The PDK used here is IHP SG13G2 with a modified .lib file: the timing, capacitance and power values were changed, while the .lef, .gds and wire RC files are unchanged. All results below are for the modified .lib, and differ from what the original PDK gives.

**src/rtl/ov7670_pkg.sv**
```systemverilog
// Shared types for the camera -> core -> lenet frame sequencer.
package ov7670_pkg;

    localparam int SEQ_STATE_W = 3;

    typedef enum logic [SEQ_STATE_W-1:0] {
        ST_IDLE       = 3'd0,
        ST_CAPTURE    = 3'd1,
        ST_PROCESS    = 3'd2,
        ST_INFER_REQ  = 3'd3,
        ST_INFER_WAIT = 3'd4,
        ST_HOLD       = 3'd5
    } seq_state_t;

    // Stages that wait on an external block and are guarded by the stall timer.
    function automatic logic is_timed(input seq_state_t s);
        return (s == ST_CAPTURE) || (s == ST_PROCESS) || (s == ST_INFER_WAIT);
    endfunction

endpackage

```
**src/rtl/sw_debounce.sv**
```systemverilog
// Synchroniser plus level debouncer for one mechanical switch.
module sw_debounce #(
    parameter int SYNC_STAGES     = 2,
    parameter int DEBOUNCE_CYCLES = 240000
) (
    input  logic clk,
    input  logic rst_n,
    input  logic sw_async,
    output logic sw_level
);

    localparam int CNT_W = (DEBOUNCE_CYCLES > 1) ? $clog2(DEBOUNCE_CYCLES) : 1;

    logic [SYNC_STAGES-1:0] sync_q;
    logic [CNT_W-1:0]       deb_cnt_q;
    logic                   level_q;
    logic                   synced;

    assign synced   = sync_q[SYNC_STAGES-1];
    assign sw_level = level_q;

    always_ff @(posedge clk or negedge rst_n) begin
        if (!rst_n) begin
            sync_q <= '0;
        end else begin
            sync_q[0] <= sw_async;
            for (int i = 1; i < SYNC_STAGES; i++) begin
                sync_q[i] <= sync_q[i-1];
            end
        end
    end

    // Any sample that agrees with the accepted level restarts the stability run.
    always_ff @(posedge clk or negedge rst_n) begin
        if (!rst_n) begin
            deb_cnt_q <= '0;
            level_q   <= 1'b0;
        end else if (synced == level_q) begin
            deb_cnt_q <= '0;
        end else if (deb_cnt_q == CNT_W'(DEBOUNCE_CYCLES - 1)) begin
            level_q   <= synced;
            deb_cnt_q <= '0;
        end else if (deb_cnt_q != '1) begin
            deb_cnt_q <= deb_cnt_q + 1'b1;
        end
    end

endmodule

```
**src/rtl/frame_sequencer.sv**
```systemverilog
// Per-frame scheduler: capture, core pass, lenet inference, with frame count and stall detection.
import ov7670_pkg::*;

module frame_sequencer #(
    parameter int DEBOUNCE_CYCLES = 240000,
    parameter int TIMEOUT_CYCLES  = 24000000,
    parameter int SYNC_STAGES     = 2
) (
    input  logic                   clk24,
    input  logic                   rst_n,
    input  logic                   sw_run,
    input  logic                   sw_pause,
    input  logic                   capture_end,
    input  logic                   core_end,
    input  logic                   lenet_ready,
    output logic                   capture_en,
    output logic                   core_start,
    output logic                   lenet_go,
    output logic [SEQ_STATE_W-1:0] seq_state,
    output logic [7:0]             frame_cnt,
    output logic                   timeout_err
);

    localparam int TMO_W = (TIMEOUT_CYCLES > 1) ? $clog2(TIMEOUT_CYCLES) : 1;

    logic run_lvl;
    logic pause_lvl;

    sw_debounce #(.SYNC_STAGES(SYNC_STAGES), .DEBOUNCE_CYCLES(DEBOUNCE_CYCLES)) u_run_deb (
        .clk      (clk24),
        .rst_n    (rst_n),
        .sw_async (sw_run),
        .sw_level (run_lvl)
    );

    sw_debounce #(.SYNC_STAGES(SYNC_STAGES), .DEBOUNCE_CYCLES(DEBOUNCE_CYCLES)) u_pause_deb (
        .clk      (clk24),
        .rst_n    (rst_n),
        .sw_async (sw_pause),
        .sw_level (pause_lvl)
    );

    logic [SYNC_STAGES-1:0] cap_sync_q;
    logic                   cap_prev_q;
    logic                   cap_edge;

    assign cap_edge = cap_sync_q[SYNC_STAGES-1] & ~cap_prev_q;

    always_ff @(posedge clk24 or negedge rst_n) begin
        if (!rst_n) begin
            cap_sync_q <= '0;
            cap_prev_q <= 1'b0;
        end else begin
            cap_sync_q[0] <= capture_end;
            for (int i = 1; i < SYNC_STAGES; i++) begin
                cap_sync_q[i] <= cap_sync_q[i-1];
            end
            cap_prev_q <= cap_sync_q[SYNC_STAGES-1];
        end
    end

    seq_state_t       state_q, state_d;
    logic             busy_seen_q, busy_seen_d;
    logic             capture_en_q, capture_en_d;
    logic             core_start_q, core_start_d;
    logic             lenet_go_q, lenet_go_d;
    logic [TMO_W-1:0] tmo_cnt_q;
    logic [7:0]       frame_cnt_q;
    logic             timeout_err_q;
    logic             run_prev_q;
    logic             frame_done;
    logic             tmo_fire;
    logic             tmo_hit;

    assign tmo_hit = (tmo_cnt_q == TMO_W'(TIMEOUT_CYCLES - 1));

    always_ff @(posedge clk24 or negedge rst_n) begin
        if (!rst_n) begin
            state_q      <= ST_IDLE;
            busy_seen_q  <= 1'b0;
            capture_en_q <= 1'b0;
            core_start_q <= 1'b0;
            lenet_go_q   <= 1'b0;
        end else begin
            state_q      <= state_d;
            busy_seen_q  <= busy_seen_d;
            capture_en_q <= capture_en_d;
            core_start_q <= core_start_d;
            lenet_go_q   <= lenet_go_d;
        end
    end

    // Completion events are tested before the stall timer so a late-but-valid event still counts.
    always_comb begin
        state_d     = state_q;
        busy_seen_d = busy_seen_q;
        frame_done  = 1'b0;
        tmo_fire    = 1'b0;
        case (state_q)
            ST_IDLE: begin
                if (run_lvl && !pause_lvl) state_d = ST_CAPTURE;
            end
            ST_CAPTURE: begin
                if (cap_edge) begin
                    state_d = ST_PROCESS;
                end else if (tmo_hit) begin
                    state_d  = ST_IDLE;
                    tmo_fire = 1'b1;
                end else if (!run_lvl) begin
                    state_d = ST_IDLE;
                end
            end
            ST_PROCESS: begin
                if (core_end) begin
                    state_d = ST_INFER_REQ;
                end else if (tmo_hit) begin
                    state_d  = ST_IDLE;
                    tmo_fire = 1'b1;
                end
            end
            ST_INFER_REQ: begin
                if (lenet_ready) state_d = ST_INFER_WAIT;
            end
            ST_INFER_WAIT: begin
                if (lenet_ready && busy_seen_q) begin
                    frame_done  = 1'b1;
                    busy_seen_d = 1'b0;
                    if (pause_lvl)    state_d = ST_HOLD;
                    else if (run_lvl) state_d = ST_CAPTURE;
                    else              state_d = ST_IDLE;
                end else if (tmo_hit) begin
                    state_d     = ST_IDLE;
                    tmo_fire    = 1'b1;
                    busy_seen_d = 1'b0;
                end else if (!lenet_ready) begin
                    busy_seen_d = 1'b1;
                end
            end
            ST_HOLD: begin
                if (!pause_lvl) state_d = run_lvl ? ST_CAPTURE : ST_IDLE;
            end
            default: state_d = ST_IDLE;
        endcase

        capture_en_d = (state_d == ST_CAPTURE);
        core_start_d = (state_q == ST_CAPTURE) && (state_d == ST_PROCESS);
        lenet_go_d   = (state_q == ST_INFER_REQ) && (state_d == ST_INFER_WAIT);
    end

    always_ff @(posedge clk24 or negedge rst_n) begin
        if (!rst_n) begin
            tmo_cnt_q <= '0;
        end else if ((state_d != state_q) || !is_timed(state_q)) begin
            tmo_cnt_q <= '0;
        end else if (tmo_cnt_q != '1) begin
            tmo_cnt_q <= tmo_cnt_q + 1'b1;
        end
    end

    always_ff @(posedge clk24 or negedge rst_n) begin
        if (!rst_n) begin
            frame_cnt_q <= '0;
        end else if (frame_done) begin
            frame_cnt_q <= frame_cnt_q + 8'd1;
        end
    end

    always_ff @(posedge clk24 or negedge rst_n) begin
        if (!rst_n) begin
            timeout_err_q <= 1'b0;
            run_prev_q    <= 1'b0;
        end else begin
            run_prev_q <= run_lvl;
            if (tmo_fire)                   timeout_err_q <= 1'b1;
            else if (run_prev_q && !run_lvl) timeout_err_q <= 1'b0;
        end
    end

    assign capture_en  = capture_en_q;
    assign core_start  = core_start_q;
    assign lenet_go    = lenet_go_q;
    assign seq_state   = state_q;
    assign frame_cnt   = frame_cnt_q;
    assign timeout_err = timeout_err_q;

endmodule

```
**config.mk**
```make
export PLATFORM = ihp-sg13g2
export DESIGN_NAME = frame_sequencer
export DESIGN_NICKNAME = d
export VERILOG_FILES = /design/src/rtl/ov7670_pkg.sv /design/src/rtl/sw_debounce.sv /design/src/rtl/frame_sequencer.sv
export SDC_FILE = /design/constraint.sdc
export NUM_CORES = 1
export LEC_CHECK = 0
export BUFFER_PORTS_ARGS = -buffer_cell sg13g2_buf_2
export CELL_PAD_IN_SITES_DETAIL_PLACEMENT = 1
export CELL_PAD_IN_SITES_GLOBAL_PLACEMENT = 2
export CORE_UTILIZATION = 38
export CTS_CLUSTER_SIZE = 4
export DETAILED_ROUTE_END_ITERATION = 10
export LIB_FILES = /design/modified/sg13g2_stdcell_typ_1p20V_25C.lib
export MAX_ROUTING_LAYER = Metal4
export PLACE_DENSITY_LB_ADDON = 0.1
export SLEW_MARGIN = 40
export SYNTH_ARGS = -nofsm -noshare
export SYNTH_HDL_FRONTEND = slang
export SYNTH_SLANG_ARGS = --single-unit
```
**constraint.sdc**
```tcl
create_clock -name clk24 -period 0.85 [get_ports clk24]
set_input_delay 0.17 -clock clk24 [delete_from_list [all_inputs] [get_ports clk24]]
set_output_delay 0.17 -clock clk24 [all_outputs]
set_load 0.02 [all_outputs]
```
**ihp-sg13g2_excerpts/config.mk**
```make
# From ihp-sg13g2/config.mk (excerpt)
# The design's config.mk overrides what is set with ?=.
export DONT_USE_CELLS += \
sg13g2_lgcp_1 \
sg13g2_sighold \
sg13g2_slgcp_1 \
sg13g2_dfrbp_2
export MIN_ROUTING_LAYER    ?= Metal2
export MAX_ROUTING_LAYER    ?= Metal5
```
**ihp-sg13g2_excerpts/tech.lef**
```lef
# From ihp-sg13g2/lef/sg13g2_tech.lef (excerpt)
LAYER Metal1
  TYPE ROUTING ;
  DIRECTION HORIZONTAL ;
  PITCH 0.42 ;
  WIDTH 0.16 ;
END Metal1
LAYER Metal2
  TYPE ROUTING ;
  DIRECTION VERTICAL ;
  PITCH 0.48 ;
  WIDTH 0.20 ;
END Metal2
LAYER Metal3
  TYPE ROUTING ;
  DIRECTION HORIZONTAL ;
  PITCH 0.42 ;
  WIDTH 0.20 ;
END Metal3
LAYER Metal4
  TYPE ROUTING ;
  DIRECTION VERTICAL ;
  PITCH 0.48 ;
  WIDTH 0.20 ;
END Metal4
LAYER Metal5
  TYPE ROUTING ;
  DIRECTION HORIZONTAL ;
  PITCH 0.42 ;
  WIDTH 0.20 ;
END Metal5
# From ihp-sg13g2/lef/sg13g2_stdcell.lef (excerpt)
SITE CoreSite
  CLASS CORE ;
  SIZE 0.48 BY 3.78 ;
END CoreSite
```
**ihp-sg13g2_excerpts/setRC.tcl**
```tcl
# From ihp-sg13g2/setRC.tcl (excerpt)
# Resistance in kohm and capacitance in pF, per um of wire. Final timing uses extracted values instead.
set_layer_rc -layer Metal2 -resistance 2.53519E-03 -capacitance 1.69121E-04
set_layer_rc -layer Metal3 -resistance 1.54329E-03 -capacitance 1.82832E-04
set_layer_rc -layer Metal4 -resistance 6.31424E-04 -capacitance 1.66454E-04
set_layer_rc -layer Metal5 -resistance 6.84051E-04 -capacitance 8.57431E-05
set_wire_rc -signal -resistance 2.07259E-03 -capacitance 1.73072E-04
set_wire_rc -clock -resistance 2.48603E-03 -capacitance 1.44812E-04
```
**ihp-sg13g2_excerpts/modified/cells.lib**
```liberty
/* modified .lib: these are not the original PDK's values */
/* An excerpt, not the whole library; the values are the modified ones that the flow read. Cells:
   for some kinds of gate, the type with the most instances after synthesis of run 1. Some cells of
   the worst setup path after synthesis of run 1 are included. Delay tables are given for some arcs
   of that path, cut to the rows and columns near its slews and loads. Further tables are examples,
   with their first few index points only. Other cells, attributes and tables are omitted. */
/* /design/modified/sg13g2_stdcell_typ_1p20V_25C.lib (modified) */
library (sg13g2_stdcell_typ_1p20V_25C) {
  delay_model : table_lookup;
  capacitive_load_unit (1,pf);
  leakage_power_unit : "1pW";
  time_unit : "1ns";
  voltage_unit : "1V";
  input_threshold_pct_fall : 50;
  input_threshold_pct_rise : 50;
  nom_voltage : 1.2;
  output_threshold_pct_fall : 50;
  output_threshold_pct_rise : 50;
  slew_lower_threshold_pct_fall : 20;
  slew_lower_threshold_pct_rise : 20;
  slew_upper_threshold_pct_fall : 80;
  slew_upper_threshold_pct_rise : 80;
  power_lut_template (POWER_7x7ds1) {
    variable_1 : input_transition_time;
    variable_2 : total_output_net_capacitance;
  }
  lu_table_template (TIMING_DELAY_7x7ds1) {
    variable_1 : input_net_transition;
    variable_2 : total_output_net_capacitance;
  }
  power_lut_template (passive_POWER_7x1ds1) {
    variable_1 : input_transition_time;
  }
  cell (sg13g2_a21oi_1) {
    area : 9.072;
    cell_leakage_power : 51.5147;
    pin (Y) {
      direction : "output";
      function : "!((A1*A2)+B1)";
      max_capacitance : 0.3;
      internal_power () {
        related_pin : "B1";
        rise_power (POWER_7x7ds1) {
          index_1 ("0.0186, 0.0966");
          index_2 ("0.001, 0.0234");
          values ( \
            "0.00213864, 0.00256534", \
            "0.00208195, 0.00232801" \
          );
        }
      }
    }
    pin (A1) {
      direction : "input";
      capacitance : 0.00418935;
    }
    pin (A2) {
      direction : "input";
      capacitance : 0.00423879;
    }
    pin (B1) {
      direction : "input";
      capacitance : 0.00400082;
    }
  }
  cell (sg13g2_a21oi_2) {
    area : 14.5152;
    pin (Y) {
      direction : "output";
      function : "!((A1*A2)+B1)";
      max_capacitance : 0.6;
      timing () {
        related_pin : "A1";
        timing_sense : negative_unate;
        timing_type : combinational;
        cell_rise (TIMING_DELAY_7x7ds1) {
          index_1 ("0.0186, 0.0966, 0.174");
          index_2 ("0.001, 0.0468");
          values ( \
            "0.0294555, 0.123179", \
            "0.0464356, 0.145516", \
            "0.0553653, 0.164234" \
          );
        }
      }
    }
    pin (A1) {
      direction : "input";
      capacitance : 0.00808013;
    }
    pin (A2) {
      direction : "input";
      capacitance : 0.00845159;
    }
    pin (B1) {
      direction : "input";
      capacitance : 0.00783975;
    }
  }
  cell (sg13g2_and2_1) {
    area : 9.072;
    cell_leakage_power : 107.336;
    pin (X) {
      direction : "output";
      function : "(A*B)";
      max_capacitance : 0.3;
    }
    pin (A) {
      direction : "input";
      capacitance : 0.00251713;
    }
    pin (B) {
      direction : "input";
      capacitance : 0.00251076;
    }
  }
  cell (sg13g2_and4_2) {
    area : 16.3296;
    pin (X) {
      direction : "output";
      function : "(A*B*C*D)";
      max_capacitance : 0.6;
      timing () {
        related_pin : "D";
        timing_sense : positive_unate;
        timing_type : combinational;
        cell_rise (TIMING_DELAY_7x7ds1) {
          index_1 ("0.0186, 0.0966");
          index_2 ("0.001, 0.0468");
          values ( \
            "0.156231, 0.248255", \
            "0.182838, 0.275209" \
          );
        }
      }
    }
    pin (A) {
      direction : "input";
      capacitance : 0.00234993;
    }
    pin (B) {
      direction : "input";
      capacitance : 0.00246765;
    }
    pin (C) {
      direction : "input";
      capacitance : 0.00246549;
    }
    pin (D) {
      direction : "input";
      capacitance : 0.00247213;
    }
  }
  cell (sg13g2_buf_1) {
    area : 7.2576;
    cell_leakage_power : 67.2934;
    pin (X) {
      direction : "output";
      function : "A";
      max_capacitance : 0.3;
    }
    pin (A) {
      direction : "input";
      capacitance : 0.00203705;
    }
  }
  cell (sg13g2_buf_4) {
    area : 14.5152;
    pin (X) {
      direction : "output";
      function : "A";
      max_capacitance : 1.2;
      timing () {
        related_pin : "A";
        timing_sense : positive_unate;
        timing_type : combinational;
        cell_fall (TIMING_DELAY_7x7ds1) {
          index_1 ("0.0186, 0.0966");
          index_2 ("0.001, 0.0936, 0.156");
          values ( \
            "0.034969, 0.0709218, 0.090753", \
            "0.0559133, 0.0924308, 0.11235" \
          );
        }
      }
    }
    pin (A) {
      direction : "input";
      capacitance : 0.00333193;
    }
  }
  cell (sg13g2_dfrbpq_1) {
    area : 48.9888;
    cell_leakage_power : 382.887;
    pin (Q) {
      direction : "output";
      function : "IQ";
      max_capacitance : 0.3;
      timing () {
        related_pin : "CLK";
        timing_sense : non_unate;
        timing_type : rising_edge;
        cell_rise (TIMING_DELAY_7x7ds1) {
          index_1 ("0.0186, 0.0966");
          index_2 ("0.001, 0.0234");
          values ( \
            "0.115671, 0.163951", \
            "0.143473, 0.192179" \
          );
        }
      }
    }
    pin (CLK) {
      direction : "input";
      capacitance : 0.00365598;
      internal_power () {
        rise_power (passive_POWER_7x1ds1) {
          index_1 ("0.0186, 0.0966, 0.174");
          values ( \
            "0.00607574, 0.00586328, 0.00587779" \
          );
        }
      }
    }
    pin (D) {
      direction : "input";
      capacitance : 0.0018739;
    }
    pin (RESET_B) {
      direction : "input";
      capacitance : 0.00671439;
    }
    ff (IQ,IQN) {
      clear : "RESET_B'";
      clocked_on : "CLK";
      next_state : "D";
    }
  }
  cell (sg13g2_inv_1) {
    area : 5.4432;
    cell_leakage_power : 44.7323;
    pin (Y) {
      direction : "output";
      function : "!(A)";
      max_capacitance : 0.3;
      timing () {
        related_pin : "A";
        timing_sense : negative_unate;
        timing_type : combinational;
        cell_rise (TIMING_DELAY_7x7ds1) {
          index_1 ("0.0186, 0.0966");
          index_2 ("0.001, 0.0234, 0.039");
          values ( \
            "0.0119275, 0.0492402, 0.0743195", \
            "0.0231034, 0.0738798, 0.0999584" \
          );
        }
      }
    }
    pin (A) {
      direction : "input";
      capacitance : 0.00266673;
    }
  }
  cell (sg13g2_mux2_1) {
    area : 18.144;
    cell_leakage_power : 118.243;
    pin (X) {
      direction : "output";
      function : "(!S*A0)+(S*A1)";
      max_capacitance : 0.3;
      timing () {
        related_pin : "A0";
        timing_sense : positive_unate;
        timing_type : combinational;
        cell_rise (TIMING_DELAY_7x7ds1) {
          index_1 ("0.0186, 0.0966, 0.174");
          index_2 ("0.001, 0.0234");
          values ( \
            "0.0388812, 0.0736365", \
            "0.056359, 0.091278", \
            "0.0682525, 0.103611" \
          );
        }
      }
    }
    pin (A0) {
      direction : "input";
      capacitance : 0.0035591;
    }
    pin (A1) {
      direction : "input";
      capacitance : 0.0036923;
    }
    pin (S) {
      direction : "input";
      capacitance : 0.0064644;
    }
  }
  cell (sg13g2_nand2_1) {
    area : 7.2576;
    cell_leakage_power : 31.6858;
    pin (Y) {
      direction : "output";
      function : "!(A*B)";
      max_capacitance : 0.3;
    }
    pin (A) {
      direction : "input";
      capacitance : 0.00279935;
    }
    pin (B) {
      direction : "input";
      capacitance : 0.00288878;
    }
  }
  cell (sg13g2_nand4_1) {
    area : 10.8864;
    pin (Y) {
      direction : "output";
      function : "!(A*B*C*D)";
      max_capacitance : 0.3;
      timing () {
        related_pin : "D";
        timing_sense : negative_unate;
        timing_type : combinational;
        cell_fall (TIMING_DELAY_7x7ds1) {
          index_1 ("0.0186, 0.0966, 0.174");
          index_2 ("0.001, 0.0234, 0.039");
          values ( \
            "0.0539216, 0.169579, 0.249235", \
            "0.0707161, 0.18849, 0.268382", \
            "0.082225, 0.203733, 0.283975" \
          );
        }
      }
    }
    pin (A) {
      direction : "input";
      capacitance : 0.0027849;
    }
    pin (B) {
      direction : "input";
      capacitance : 0.00292003;
    }
    pin (C) {
      direction : "input";
      capacitance : 0.0029382;
    }
    pin (D) {
      direction : "input";
      capacitance : 0.00290936;
    }
  }
  cell (sg13g2_nor2_1) {
    area : 7.2576;
    cell_leakage_power : 33.9986;
    pin (Y) {
      direction : "output";
      function : "!(A+B)";
      max_capacitance : 0.3;
      internal_power () {
        related_pin : "B";
        rise_power (POWER_7x7ds1) {
          index_1 ("0.0186, 0.0966");
          index_2 ("0.001, 0.0234, 0.039");
          values ( \
            "0.00148145, 0.00175854, 0.0017602", \
            "0.00142613, 0.00159055, 0.00161411" \
          );
        }
      }
    }
    pin (A) {
      direction : "input";
      capacitance : 0.00340556;
    }
    pin (B) {
      direction : "input";
      capacitance : 0.00326935;
    }
  }
  cell (sg13g2_nor4_2) {
    area : 21.7728;
    pin (Y) {
      direction : "output";
      function : "!(A+B+C+D)";
      max_capacitance : 0.6;
      timing () {
        related_pin : "A";
        timing_sense : negative_unate;
        timing_type : combinational;
        cell_rise (TIMING_DELAY_7x7ds1) {
          index_1 ("0.0186, 0.0966");
          index_2 ("0.001, 0.0468");
          values ( \
            "0.0689465, 0.239391", \
            "0.0847292, 0.255514" \
          );
        }
      }
    }
    pin (A) {
      direction : "input";
      capacitance : 0.00644995;
    }
    pin (B) {
      direction : "input";
      capacitance : 0.00640322;
    }
    pin (C) {
      direction : "input";
      capacitance : 0.00635271;
    }
    pin (D) {
      direction : "input";
      capacitance : 0.00619805;
    }
  }
  cell (sg13g2_o21ai_1) {
    area : 9.072;
    cell_leakage_power : 64.5864;
    pin (Y) {
      direction : "output";
      function : "!((A1+A2)*B1)";
      max_capacitance : 0.3;
      timing () {
        related_pin : "A1";
        timing_sense : negative_unate;
        timing_type : combinational;
        cell_fall (TIMING_DELAY_7x7ds1) {
          index_1 ("0.0186, 0.0966");
          index_2 ("0.001, 0.0234");
          values ( \
            "0.028269, 0.0862442", \
            "0.0446594, 0.107699" \
          );
        }
      }
    }
    pin (A1) {
      direction : "input";
      capacitance : 0.00377614;
    }
    pin (A2) {
      direction : "input";
      capacitance : 0.00374147;
    }
    pin (B1) {
      direction : "input";
      capacitance : 0.00359479;
    }
  }
  cell (sg13g2_or2_1) {
    area : 9.072;
    cell_leakage_power : 75.8307;
    pin (X) {
      direction : "output";
      function : "(A+B)";
      max_capacitance : 0.3;
      timing () {
        related_pin : "A";
        timing_sense : positive_unate;
        timing_type : combinational;
        cell_rise (TIMING_DELAY_7x7ds1) {
          index_1 ("0.0186, 0.0966, 0.174");
          index_2 ("0.001, 0.0234");
          values ( \
            "0.0434024, 0.0942026", \
            "0.0720184, 0.123222", \
            "0.0904727, 0.142345" \
          );
        }
      }
    }
    pin (A) {
      direction : "input";
      capacitance : 0.00271563;
    }
    pin (B) {
      direction : "input";
      capacitance : 0.00252683;
    }
  }
  cell (sg13g2_xnor2_1) {
    area : 14.5152;
    cell_leakage_power : 105.174;
    pin (Y) {
      direction : "output";
      function : "!(A^B)";
      max_capacitance : 0.3;
      timing () {
        related_pin : "A";
        timing_sense : non_unate;
        timing_type : combinational;
        cell_rise (TIMING_DELAY_7x7ds1) {
          index_1 ("0.0186, 0.0966");
          index_2 ("0.001, 0.0234");
          values ( \
            "0.027742, 0.0950716", \
            "0.0417883, 0.111477" \
          );
        }
      }
    }
    pin (A) {
      direction : "input";
      capacitance : 0.00652128;
    }
    pin (B) {
      direction : "input";
      capacitance : 0.00590244;
    }
  }
}
```
Results with the modified .lib:
; Yosys cells after proc, flatten, opt, wreduce, memory -nomap -nowiden
; Cells that the tools add are included.
; Widths: inputs -> output; s select.
[word_totals]
n_memories = 0
word_cells = 94
latchBits = 0
romBits = 0
reg_bits = 87
ramBits = 0
[classes]
shift = 0
bitwise = 4
n_addsub = 4
n_mux = 32
magnitude_cmp = 0
reduce_logical = 19
div = 0
n_mul = 0
n_eq_ne = 18
[op_table]
columns = operator, n
row1 = $mux 18, 6
row2 = $mux 25, 2
row3 = $add 18x1->18 const B, 2
row4 = $eq 18x18->1 const B, 2
row5 = $ne 18x18->1 const B, 2
row6 = $mux 3, 10
row7 = $add 25x1->25 const B, 1
row8 = $eq 25x25->1 const B, 1
row9 = $ne 25x25->1 const B, 1
row10 = $pmux 3 s6, 1
row11 = $mux 1, 12
row12 = $eq 3x2->1 const B, 3
row13 = $eq 3x3->1 const B, 3
row14 = $add 8x1->8 const B, 1
row15 = $eq 3x1->1 const B, 2
row16 = $reduce_and 2->1, 3
row17 = $reduce_bool 3->1, 2
row18 = $logic_and 1x1->1, 5
row19 = $reduce_bool 2->1, 2
row20 = $logic_not 1->1, 3
row21 = $logic_not 3->1, 1
row22 = $logic_or 1x1->1, 3
row23 = $ne 3x1->1 const B, 1
row24 = $ne 3x3->1, 1
row25 = 4 further kinds, 7

; Depth between registers and ports, before layout
; Gate-level depths: netlist of run 1.
[logic_depth]
ltp_word = 7
depth_mapped = 9
mapped_depth_nobuf = 5

; By module
; A second synthesis of run 1 with hierarchy kept.
[unflattened]
cells_unflattened = 430
area_unflattened_um2 = 7841.7
[modules_own_cells]
columns = module, instances, cells_per_inst, area_per_inst_um2
row1 = frame_sequencer, 1, 238, 4209.3
row2 = sw_debounce, 2, 96, 1816.2

; Worst setup path before layout of run 1
; Ideal clock, no wire load.
[synth_path]
path_type = reg-to-reg
from = register u_run_deb.deb_cnt_q[3]
to = register u_run_deb.deb_cnt_q[10]
t_arrival_ns = 0.797
required_ns = 0.761
synth_period_minus_slack_ns = 0.886
path_slack_ns = -0.036
stages_incl_launch_ff = 9
path_cell_list = dfrbpq_1 -> buf_8 -> and4_2 -> nand4_1 -> buf_4 -> nor4_2 -> buf_8 -> o21ai_1 -> a21oi_2
[synth_between]
elab_chain_len = 4
[synth_lines]
columns = item, line
row1 = start: declaration, sw_debounce.sv:15  ; logic [CNT_W-1:0] deb_cnt_q;
row2 = start signal: assignment, sw_debounce.sv:44  ; deb_cnt_q <= deb_cnt_q + 1'b1;
row3 = $add 18x1->18, sw_debounce.sv:44
row4 = $mux 18, sw_debounce.sv:43  ; end else if (deb_cnt_q != '1) begin
row5 = $mux 18, sw_debounce.sv:40  ; end else if (deb_cnt_q == CNT_W'(DEBOUNCE_CYCLES - 1)) begin
row6 = $mux 18, sw_debounce.sv:38  ; end else if (synced == level_q) begin
; Several ways; a longest one is shown, not always the timed one. The select of a mux whose other input is x is not followed.
; A chain may end at the register's enable or synchronous reset.

; Final worst setup path of run 1
[layout_path]
from = register tmo_cnt_q[2]
to = register tmo_cnt_q[11]
[layout_between]
elab_chain_len = 7
[layout_lines]
columns = item, line
row1 = start: declaration, frame_sequencer.sv:67  ; logic [TMO_W-1:0] tmo_cnt_q;
row2 = start signal: assignment, frame_sequencer.sv:156  ; tmo_cnt_q <= tmo_cnt_q + 1'b1;
row3 = $eq 25x25->1, frame_sequencer.sv:75  ; assign tmo_hit = (tmo_cnt_q == TMO_W'(TIMEOUT_CYCLES - 1));
row4 = $mux 3 (on tied branches), "frame_sequencer.sv:116, frame_sequencer.sv:131, frame_sequencer.sv:106"
row5 = $mux 3 (on tied branches), "frame_sequencer.sv:125, frame_sequencer.sv:104, frame_sequencer.sv:114"
row6 = $pmux 3 s6, frame_sequencer.sv:99  ; case (state_q)
row7 = $ne 3x3->1, frame_sequencer.sv:153  ; end else if ((state_d != state_q) || !is_timed(state_q)) begin
row8 = $logic_or 1x1->1, frame_sequencer.sv:153
row9 = $mux 25 or $reduce_bool 2->1 (tied branches), --
; Several ways; a longest one is shown, not always the timed one. The select of a mux whose other input is x is not followed.

; Use of the excerpt's cells after synthesis of run 1
[synth_cell_usage]
columns = lib_cell, n, total_area_um2
row1 = dfrbpq_1, 87, 4262.0
row2 = a21oi_1, 40, 362.9
row3 = nor2_1, 37, 268.5
row4 = buf_1, 32, 232.2
row5 = nand2_1, 32, 232.2
row6 = inv_1, 23, 125.2
row7 = nand4_1, 21, 228.6
row8 = o21ai_1, 20, 181.4
row9 = xnor2_1, 16, 232.2
row10 = and2_1, 13, 117.9
row11 = or2_1, 8, 72.6
row12 = mux2_1, 7, 127.0
row13 = a21oi_2, 6, 87.1
row14 = buf_4, 4, 58.1
row15 = nor4_2, 2, 43.5
row16 = and4_2, 1, 16.3
row17 = types not in the excerpt (19), 165, 1857.9
row18 = total, 514, 8505.8

; Worst setup path after synthesis of run 1, arc by arc
; Ideal clock, no wire load.
[synth_path_start]
path_type = reg-to-reg
launch_clk_at_ns = 0.0000
[synth_path_arcs]
columns = lib_cell, arc, edge_in_out, input_transition_ns, fanout, output_load_pF, arc_delay_ns, out_arrival_ns
row1 = dfrbpq_1, CLK to Q, rise to rise, 0.0000, 1, 0.0078, 0.1238, 0.1238
row2 = buf_8, A to X, rise to rise, 0.0321, 6, 0.0170, 0.0385, 0.1622
row3 = and4_2, D to X, rise to rise, 0.0127, 4, 0.0116, 0.1754, 0.3377
row4 = nand4_1, D to Y, rise to fall, 0.0546, 1, 0.0032, 0.0731, 0.4108
row5 = buf_4, A to X, fall to fall, 0.0489, 6, 0.0274, 0.0534, 0.4642
row6 = nor4_2, A to Y, fall to rise, 0.0204, 8, 0.0289, 0.1733, 0.6374
row7 = buf_8, A to X, rise to rise, 0.1868, 10, 0.0376, 0.0763, 0.7137
row8 = o21ai_1, A1 to Y, rise to fall, 0.0221, 1, 0.0082, 0.0476, 0.7613
row9 = a21oi_2, A1 to Y, fall to rise, 0.0409, 1, 0.0019, 0.0361, 0.7974
[synth_capture]
t_arrival_ns = 0.7974
required_ns = 0.7614
path_slack_ns = -0.0360

Results with the modified .lib:
==> qor.log, run 1 <==
[yosys] Avg Synthesized Cell Area 16.55 sq um
[clocking] htree depth 4
[route] number of detailed-routing iterations run before antenna repair 4
[pwr] sequential share of power 0.493
[sta] # setup viols final 0
[yosys] post-synth top area share 0.5011
[worst_setup_path] cells along the critical path buf_1, and4_1, buf_1, nand4_1, o21ai_1, a21oi_2, nor4_2
[pwr] power density over the cells 600.1 mW/mm^2
[route] routed len/inst 25.11 microns
[place] Port Buf Inserts 21
[pwr] share of total power in combinational logic 0.034
[grt] first-pass GRT wire length 26.69 mm
[worst_setup_path] CP Capture Type flip-flop
[sta] portion of the clock cycle consumed by the worst path in the final layout 0.9898
[place] dpl cells 606
[sta] RSZ-0062 raised after global routing yes
[yosys] Yosys reg bits 87
[sta] Tmin final 0.8413 ns
[yosys] number of library cell types mapped by synthesis 35
[cells_and_area] Net count, final 671
[route] drt first-iter violations 208
[yosys] sequential-to-total area share from yosys stat 0.5011
[clocking] clock insertion delay at the later pin of the skew report 0.15 ns
[clocking] clock tree from TritonCTS built
[floorplanning] initial cell density of the core 0.3865
[sta] Max Clock Freq 1.189 GHz
[grt] number of global-route vias before repair 4293
[pwr] Total Power Consumption 6401 uW
[cells_and_area] number of antenna diodes 0
[floorplanning] core footprint 0.02201 sq mm
[floorplanning] Die Y-Extent 184.6 microns
[grt] global route total overflow 0
[route] number of antenna-violating nets in the routed design 0
[worst_setup_path] start-to-end type of the worst setup path reg2reg
[worst_setup_path] required time of the critical path 0.90 ns
[worst_setup_path] stage delay of the slowest cell on the critical path 0.15 ns
[yosys] dominant cell by count in the synthesized netlist sg13g2_dfrbpq_1
[route] wire length the detailed router placed on Metal2 9.929 mm
[sta] max_slew headroom 0.9332
[yosys] leading register cell type out of synthesis sg13g2_dfrbpq_1
[grt] overall fraction of global-route tracks in use 0.09354
[route] Vias 4138
[sta] final clock skew 0.01065 ns
[yosys] most area-consuming cells after synthesis sg13g2_dfrbpq_1, sg13g2_nor4_1, sg13g2_a21oi_1
[clocking] Num Clock Sinks 87
[hold_path] HP Class in2reg
[route] Final Routed Wirelength 16.85 mm
[route] DR DRC count 0
[run] max_cap viols 0
[pwr] Switch Pwr 1620 uW
[sta] Setup TNS 0 ns
[cells_and_area] ratio of cells with drive above 1 in the final layout 0.2042
[clocking] clock root buffer sg13g2_buf_8
[pwr] portion of total power attributed to the clock network 0.473
[sta] Final Max Tran Viols 0
[yosys] post-synthesis instance total 514
[worst_setup_path] sum of buffers and inverters on the critical path 2
[run_status] outcome finished with violations
[floorplanning] horizontal extent of the die 184.6 microns
[worst_setup_path] critical path data arrival time 0.89 ns
[sta] number of max-fanout violations in the final report 1
[clocking] number of buffers between clock root and the deepest sink 2
[grt] number of antenna violations at the first check in global routing 0
[run_status] violated checks max-fanout violations
[clocking] Reg clk slew, reported paths 0.01 ns
[grt] pin count of the biggest net entering global routing 17
[worst_setup_path] cell family with most CP delay simple AND/OR/NAND/NOR gates
[route] wire length on Metal3 6.611 mm
[cells_and_area] area added between synthesis and finish 25.41%
[floorplanning] Die ar. 0.03408 sq mm
[floorplanning] I/O Pins 22
[worst_setup_path] startpoint class of the critical path flip-flop
[pwr] leakage 0.3641 uW
[yosys] Synthesized Nets 521
[worst_setup_path] dominant cell type by count on the critical path sg13g2_buf_1
[yosys] warning count from the yosys run 1
[route] detailed-route vias per instance 6.167
[yosys] post-synthesis cell area 0.008506 sq mm
[yosys] most frequent cells after synthesis sg13g2_dfrbpq_1, sg13g2_a21oi_1, sg13g2_nor2_1
[route] amount of wire on Metal4 after detailed routing 307 microns
[sta] transition time at the pin with the least slew margin 0.1674 ns
[pwr] worst voltage drop across the vdd grid 11990 uV
[yosys] top cell type by total area after synthesis sg13g2_dfrbpq_1
[cells_and_area] final instance count without filler cells 671
[floorplanning] tapcell count 0
[place] DPL Wire Length 12.22 mm
[pwr] internal power summed over all cells 4781 uW
[worst_setup_path] CP max-delay cell sg13g2_and4_1
[floorplanning] site row count 39
[pwr] switching share of power 0.2530
[sta] Hold Vio Cnt, Final 0
[worst_setup_path] Max FO, Critical Path 5
[clocking] number of buffers inserted during clock tree synthesis 17
[place] final RePlAce weighted congestion 0.5499
registers in the layout, indices dropped and copies added, names as in the netlist, 2 cells and up:
register and cells:
frame_cnt 8, tmo_cnt_q 25, seq_state 3, u_run_deb.sync_q 2, u_run_deb.deb_cnt_q 18, u_pause_deb.sync_q 2, cap_sync_q 2, u_pause_deb.deb_cnt_q 18
cells by family (layout without fill, tap and decap cells):
group           count (synthesis)  after routing  synth area share
simple gates                  251            251            0.2869
compound gates                 75             75           0.08788
mux                             7              7           0.01493
flops                          87             87            0.5011
buf+inv                        66            223           0.06143
xor+xnor                       28             28           0.04778
area by class of cell:
cell class,count,area (sq um)
Fill cell,1497,11340
Inverter,23,125.2
Timing Repair Buffer,174,1504
Multi-Input combinational cell,361,3870
Sequential cell,87,4287
Clock buffer,26,880.0
worst paths after layout:
path / slack (ns) / cells past startpoint / startpoint / to
max in group asynchronous: 0.43 / 3 / rst_n / frame_cnt[4]
worst min-delay path: 0.07 / 1 / capture_end / cap_sync_q[0]
worst min register to register: 0.14 / 0 / u_run_deb.sync_q[0] / u_run_deb.sync_q[1]
min in group asynchronous: 0.18 / 1 / rst_n / u_run_deb.deb_cnt_q[4]
worst max-delay path: 0.009 / 7 / tmo_cnt_q[2] / tmo_cnt_q[11]
worst max register to register: 0.009 / 7 / tmo_cnt_q[2] / tmo_cnt_q[11]
power by group through the flow:
stage | registers, uW | logic, uW | clock network [uW]
after CTS | 3150 | 222 | 3120
after global routing | 3160 | 247 | 3280
after global placement | 3160 | 217 | 0
after floorplan | 3170 | 80.5 | 0
after detailed placement | 3170 | 221 | 0
final | 3150 | 217 | 3030
per-stage QoR:
| stage | setup WS [ns] | area [sq um] | hold slack, ns | utilization |
|---|---|---|---|---|
| after floorplan | -0.001409 | 8513 | 0.1359 | - |
| after global placement | 0.01026 | 9272 | 0.1377 | 0.4213 |
| after detailed placement | 0.006421 | 9272 | 0.1377 | 0.4213 |
| after CTS | -0.001144 | 10170 | 0.06628 | 0.4621 |
| after global routing | -0.06656 | 10670 | 0.03913 | 0.4847 |
| final | 0.008710 | 10670 | 0.07264 | 0.4847 |
cell usage in the layout (no fill, tap or decap), types with 21 or more instances in the layout:
cell type        instances
sg13g2_buf_2            48
sg13g2_inv_1            23
sg13g2_nand2_1          32
sg13g2_a21oi_1          39
sg13g2_nor2_1           37
sg13g2_dfrbpq_1         73
sg13g2_nor4_1           25
sg13g2_buf_1           111
sg13g2_nand4_1          21
sg13g2_nand3_1          25
worst register-to-register path, stage delays in order (launching register included):
cell,delay [ns]
sg13g2_dfrbpq_2,0.14
sg13g2_buf_1,0.04
sg13g2_and4_1,0.15
sg13g2_buf_1,0.07
sg13g2_nand4_1,0.10
sg13g2_o21ai_1,0.09
sg13g2_a21oi_2,0.06
sg13g2_nor4_2,0.09
per-layer routing:
metal | vias to the layer above | share of wire | GRT usage
Metal5 | - | 0 | -
Metal1 | 2193 | - | -
Metal3 | 51 | 0.39 | 0.09858
Metal2 | 1894 | 0.59 | 0.1806
Metal4 | 0 | 0.018 | 0
repair_timing:
| item | in CTS | in global routing |
|---|---|---|
| pin swaps | 3 | 23 |
| gates resized for setup | 2 | 38 |
| setup endpoints to repair | 25 | 49 |
| setup buffers | 0 | 39 |
| hold buffers | 0 | 0 |
(Power assumes the default switching activity.)
==> run 2: changes to the inputs <==
- SYNTH_HIERARCHICAL: unset -> 1
Results with the modified .lib:
==> qor.log, run 2 <==
[yosys] Avg Synthesized Cell Area 18.24 sq um
[route] number of antenna-violating nets in the routed design 0
[cells_and_area] most frequent standard cell in the layout excluding fill and tap cells sg13g2_dfrbpq_1
[cells_and_area] max reg flops 25
[floorplanning] site row count 37
[sta] Hold Vio Cnt, Final 0
[pwr] leakage 0.3399 uW
[clocking] number of buffers between clock root and the deepest sink 2
[worst_setup_path] cells along the critical path and4_1, nand3_1, buf_4, buf_1, nor4_1, xnor2_1, nor2_1
[cells_and_area] final instance count without filler cells 555
[route] Final Routed Wirelength 13.74 mm
[run_status] outcome finished with violations
[floorplanning] horizontal extent of the die 178.7 microns
[route] routed len/inst 24.75 microns
[yosys] dominant cell by count in the synthesized netlist sg13g2_dfrbpq_1
[place] area after detailed placement 0.008433 sq mm
[sta] Max Clock Freq 1.220 GHz
[yosys] leading register cell type out of synthesis sg13g2_dfrbpq_1
[clocking] Reg clk slew, reported paths 0.01 ns
[cells_and_area] registers with the highest flip-flop counts tmo_cnt_q: 25 flops, u_pause_deb/deb_cnt_q: 18 flops, u_run_deb/deb_cnt_q: 18 flops
[route] detailed-route vias per instance 6.130
[run_status] violated checks max-fanout violations
[floorplanning] tapcell count 0
[yosys] Synthesized Nets 437
[place] dpl cells 515
[yosys] post-synthesis share of cell area spent on xor and xnor gates 0.08145
[yosys] most frequent cells after synthesis sg13g2_dfrbpq_1, sg13g2_a21oi_1, sg13g2_nand3_1
[sta] transition time at the pin with the least slew margin 0.1575 ns
[cells_and_area] Final Cell Area 0.009498 sq mm
[worst_setup_path] start-to-end type of the worst setup path reg2reg
[sta] final clock skew 0.003052 ns
[yosys] post-synthesis instance total 430
[clocking] clock root buffer sg13g2_buf_8
[cells_and_area] ratio of cells with drive above 1 in the final layout 0.1532
[clocking] clock insertion delay at the later pin of the skew report 0.15 ns
[grt] global-route track usage on Metal3 0.09753
[yosys] mux cell area share after synthesis 0.01388
[route] wire length on Metal3 5.855 mm
[cells_and_area] Net count, final 555
[worst_setup_path] stage delay of the slowest cell on the critical path 0.17 ns
[route] drt first-iter violations 200
[sta] # setup viols final 0
[clocking] clock tree from TritonCTS built
[floorplanning] core footprint 0.02001 sq mm
[place] Port Buf Inserts 21
[grt] GRT Metal4 Usage 0
[sta] max_slew headroom 0.9372
[yosys] number of library cell types mapped by synthesis 36
[worst_setup_path] Max FO, Critical Path 6
[grt] number of global-route vias before repair 3829
[route] DR DRC count 0
[yosys] Yosys reg bits 87
[sta] portion of the clock cycle consumed by the worst path in the final layout 0.9646
[floorplanning] Die Y-Extent 178.7 microns
[place] final RePlAce weighted congestion 0.5638
[yosys] top cell type by total area after synthesis sg13g2_dfrbpq_1
[clocking] number of buffers inserted during clock tree synthesis 17
[cells_and_area] filler instances 1324
[worst_setup_path] slack of the worst reg-to-reg path 0.03 ns
[worst_setup_path] sum of buffers and inverters on the critical path 2
[worst_setup_path] CP Capture Type flip-flop
[run] max_cap viols 0
[cells_and_area] final core utilization 0.4748
[clocking] htree depth 4
[worst_setup_path] startpoint class of the critical path flip-flop
[worst_setup_path] required time of the critical path 0.91 ns
[place] DPL Wire Length 10.23 mm
[grt] highest-utilization routing layer at the global route stage Metal2
[cells_and_area] commonest cells after routing, fill and taps aside sg13g2_dfrbpq_1, sg13g2_buf_1, sg13g2_a21oi_1
[yosys] post-synth top area share 0.5435
[grt] global route total overflow 0
[route] amount of wire on Metal4 after detailed routing 89 microns
[grt] overall fraction of global-route tracks in use 0.08637
[grt] number of antenna violations at the first check in global routing 0
[route] number of detailed-routing iterations run before antenna repair 4
[yosys] post-synthesis simple-gate area fraction 0.2240
[floorplanning] Die ar. 0.03192 sq mm
[clocking] Post-CTS Hold Buffers 0
[sta] number of max-fanout violations in the final report 1
[grt] Metal2 Usage GRT 0.1584
[sta] Final Max Tran Viols 0
[route] Vias 3402
[clocking] Num Clock Sinks 87
[yosys] dominant combinational cell family by area after synthesis simple AND/OR/NAND/NOR gates
[sta] Tmin final 0.8199 ns
[cells_and_area] register containing the most flip-flops in the final layout tmo_cnt_q
[pwr] worst voltage drop across the vdd grid 11080 uV
[yosys] warning count from the yosys run 5
[pwr] power density over the cells 660.3 mW/mm^2
[route] wire length the detailed router placed on Metal2 7.790 mm
[sta] RSZ-0062 raised after global routing yes
[yosys] sequential-to-total area share from yosys stat 0.5435
[yosys] most area-consuming cells after synthesis sg13g2_dfrbpq_1, sg13g2_a21oi_1, sg13g2_xnor2_1
[hold_path] HP Class in2reg
[worst_setup_path] cell family with most CP delay simple AND/OR/NAND/NOR gates
[yosys] post-synthesis cell area 0.007842 sq mm
[sta] Min Hold Slack 0.08096 ns
[worst_setup_path] critical path data arrival time 0.88 ns
[floorplanning] I/O Pins 22
[cells_and_area] number of antenna diodes 0
[cells_and_area] area added between synthesis and finish 21.12%
[floorplanning] initial cell density of the core 0.3920
[grt] pin count of the biggest net entering global routing 17
[yosys] compound-gate portion of the synthesized area 0.09346
[worst_setup_path] CP max-delay cell sg13g2_and4_1
[grt] first-pass GRT wire length 23.29 mm
-- run 2: repair_timing --
action,4_1_cts,5_1_grt
resized for setup,0,15
setup buffers,1,13
pin swaps,1,13
setup endpoints to repair,1,40
cloned,0,0
-- run 2: area by class of cell --
cell class                      count  area, sq um  area share
Sequential cell                    87         4264      0.4489
Multi-Input combinational cell    308         3268      0.3440
Timing Repair Buffer              116        988.8      0.1041
Clock buffer                       26        880.0     0.09265
Inverter                           18        97.98     0.01032
-- run 2: per-layer routing --
layer	up-vias	part of all wire
Metal5	-	0
Metal4	0	0.0065
Metal3	23	0.43
Metal2	1555	0.57
Metal1	1824	-
-- run 2: kinds of logic after synthesis --
logic type             after synthesis
XOR/XNOR                            44
multiplexers                         6
AND/OR/NAND/NOR                    182
flip-flops                          87
AO/OA/AOI/OAI                       76
buffers and inverters               35
-- run 2: power by group --
part | internal (uW) | total (uW) | switching, uW
registers | 3080 | 3090 | 11.1
clock network | 1620 | 3030 | 1410
logic | 31.8 | 153 | 121
-- run 2: path summary, 6_finish.rpt --
kind / startpoint / end / depth (start not counted)
max in group asynchronous: rst_n / tmo_cnt_q[16] / 3
min in group asynchronous: rst_n / u_run_deb/deb_cnt_q[11] / 1
hold / removal: sw_run / u_run_deb/sync_q[0] / 1
setup reg to reg: tmo_cnt_q[0] / tmo_cnt_q[17] / 7
hold reg to reg: u_run_deb/sync_q[0] / u_run_deb/sync_q[1] / 0
setup / recovery: tmo_cnt_q[0] / tmo_cnt_q[17] / 7
-- run 2: through the flow --
stage | TNS, ns | worst slack [ns] | power (uW)
after floorplan | 0 | 0.002769 | 3146
after global placement | 0 | 0.05050 | 3253
after detailed placement | -0.007929 | -0.007929 | 3258
after CTS | 0 | 0.001987 | 6369
after global routing | -0.2281 | -0.04820 | 6552
final | 0 | 0.03011 | 6271
==> run 3: changes to the inputs <==
- SETUP_SLACK_MARGIN: unset -> 0.2
Results with the modified .lib:
==> qor.log, run 3 (synthesis gave the netlist of run 2 again) <==
[run_status] outcome finished with violations
[run_status] violated checks max-fanout violations
[worst_setup_path] startpoint class of the critical path flip-flop
[worst_setup_path] CP Capture Type flip-flop
[clocking] clock insertion delay at the later pin of the skew report 0.15 ns
[route] DR DRC count 0
[clocking] number of buffers between clock root and the deepest sink 2
[cells_and_area] commonest cells after routing, fill and taps aside sg13g2_buf_1, sg13g2_dfrbpq_1, sg13g2_buf_2
[place] dpl cells 511
[worst_setup_path] Max FO, Critical Path 6
[clocking] number of buffers inserted during clock tree synthesis 17
[floorplanning] core footprint 0.02001 sq mm
[route] number of detailed-routing iterations run before antenna repair 4
[cells_and_area] Net count, final 615
[floorplanning] initial cell density of the core 0.3920
[grt] global-route track usage on Metal3 0.09918
[route] Final Routed Wirelength 15.23 mm
[worst_setup_path] cell family with most CP delay simple AND/OR/NAND/NOR gates
[sta] transition time at the pin with the least slew margin 0.1803 ns
[cells_and_area] final instance count without filler cells 620
[route] drt first-iter violations 157
[pwr] worst voltage drop across the vdd grid 10570 uV
[sta] RSZ-0062 raised after global routing yes
[floorplanning] Die ar. 0.03192 sq mm
[sta] Max Clock Freq 1.217 GHz
[floorplanning] horizontal extent of the die 178.7 microns
[floorplanning] Die Y-Extent 178.7 microns
[floorplanning] site row count 37
[cells_and_area] most frequent standard cell in the layout excluding fill and tap cells sg13g2_buf_1
[grt] GRT Metal4 Usage 0
[sta] # setup viols final 0
[grt] global route total overflow 0
[sta] Hold Vio Cnt, Final 0
[route] routed len/inst 24.57 microns
[sta] number of max-fanout violations in the final report 1
[grt] highest-utilization routing layer at the global route stage Metal2
[clocking] htree depth 4
[worst_setup_path] CP max-delay cell sg13g2_and4_1
[run] max_cap viols 0
[hold_path] HP Class in2reg
[place] area after detailed placement 0.008589 sq mm
[worst_setup_path] critical path data arrival time 0.88 ns
[grt] number of antenna violations at the first check in global routing 0
[cells_and_area] number of antenna diodes 0
[pwr] power density over the cells 592.6 mW/mm^2
[sta] max_slew headroom 0.9281
[place] DPL Wire Length 10.15 mm
[cells_and_area] Final Cell Area 0.01074 sq mm
[floorplanning] tapcell count 0
[cells_and_area] filler instances 1268
[floorplanning] I/O Pins 22
[cells_and_area] ratio of cells with drive above 1 in the final layout 0.3468
[sta] Final Max Tran Viols 0
[sta] PnR worst setup slack 0.02834 ns
[grt] number of global-route vias before repair 3887
[grt] Metal2 Usage GRT 0.1747
[grt] first-pass GRT wire length 24.47 mm
[worst_setup_path] stage delay of the slowest cell on the critical path 0.16 ns
[cells_and_area] register containing the most flip-flops in the final layout tmo_cnt_q
[worst_setup_path] sum of buffers and inverters on the critical path 2
[worst_setup_path] cells along the critical path and4_1, nand3_1, buf_1, buf_4, a21o_2, or3_1, a21oi_2
[pwr] leakage 0.3120 uW
[sta] final clock skew 0.002828 ns
[place] final RePlAce weighted congestion 0.5675
[cells_and_area] combined area of the multi-input logic cells 0.003652 sq mm
[route] number of antenna-violating nets in the routed design 0
[grt] overall fraction of global-route tracks in use 0.09198
[clocking] clock tree from TritonCTS built
[place] Port Buf Inserts 21
[cells_and_area] total area of sequential cells 0.004307 sq mm
[cells_and_area] max reg flops 25
[clocking] clock root buffer sg13g2_buf_8
[route] detailed-route vias per instance 5.837
[route] Vias 3619
[worst_setup_path] start-to-end type of the worst setup path reg2reg
[cells_and_area] area added between synthesis and finish 36.93%
[grt] pin count of the biggest net entering global routing 17
[clocking] Num Clock Sinks 87
[worst_setup_path] required time of the critical path 0.91 ns
[sta] Tmin final 0.8217 ns
[cells_and_area] registers with the highest flip-flop counts tmo_cnt_q: 25 flops, u_pause_deb/deb_cnt_q: 18 flops, u_run_deb/deb_cnt_q: 18 flops
[place] placement-stage worst setup slack -0.01182 ns
[sta] portion of the clock cycle consumed by the worst path in the final layout 0.9667
[clocking] Reg clk slew, reported paths 0.02 ns
==> run 3: through the flow <==
step / TNS, ns / hold WS [ns] / util / power [uW]
final: 0 / 0.08093 / 0.5367 / 6364
after global routing: -0.7360 / 0.06249 / 0.5367 / 6644
after CTS: 0 / 0.06997 / 0.5200 / 6433
after detailed placement: -0.01439 / 0.1406 / 0.4293 / 3274
after global placement: 0 / 0.1366 / 0.4293 / 3270
after floorplan: 0 / 0.1359 / - / 3166
==> run 3: layer usage <==
| metal | wire, microns | part of all wire | vias up |
|---|---|---|---|
| Metal1 | - | - | 1967 |
| Metal2 | 9050 | 0.59 | 1631 |
| Metal3 | 6117 | 0.40 | 21 |
| Metal4 | 65 | 0.0043 | 0 |
| Metal5 | 0 | 0 | - |
==> run 3: area by class of cell <==
class / count / area share
timing repair buffer: 176 / 0.1641
sequential: 87 / 0.4012
inverter: 18 / 0.009294
clock buffer: 31 / 0.08533
multi-input combinational: 308 / 0.3401
==> run 3: path summary, 6_finish.rpt <==
path                                           from             endpoint  slack (ns)  cells past startpoint
min in group asynchronous                     rst_n         frame_cnt[6]        0.21                      2
max in group asynchronous                     rst_n        tmo_cnt_q[21]        0.45                      3
worst max register to register         tmo_cnt_q[6]        tmo_cnt_q[13]        0.03                      7
worst min register to register  u_run_deb/sync_q[0]  u_run_deb/sync_q[1]        0.14                      0
worst min-delay path                         sw_run  u_run_deb/sync_q[0]        0.08                      1
worst max-delay path                   tmo_cnt_q[6]        tmo_cnt_q[13]        0.03                      7
==> run 3: where the power goes <==
group          internal [uW]  switching, uW
Clock                   1660           1440
Combinational           38.2            140
Sequential              3080           12.0
==> run 3: what timing repair did <==
item / 4_1_cts / 5_1_grt
resized for setup: 87 / 36
setup buffers: 57 / 21
pin swaps: 44 / 25
hold buffers: 0 / 0
endpoints found under the setup margin: 74 / 75
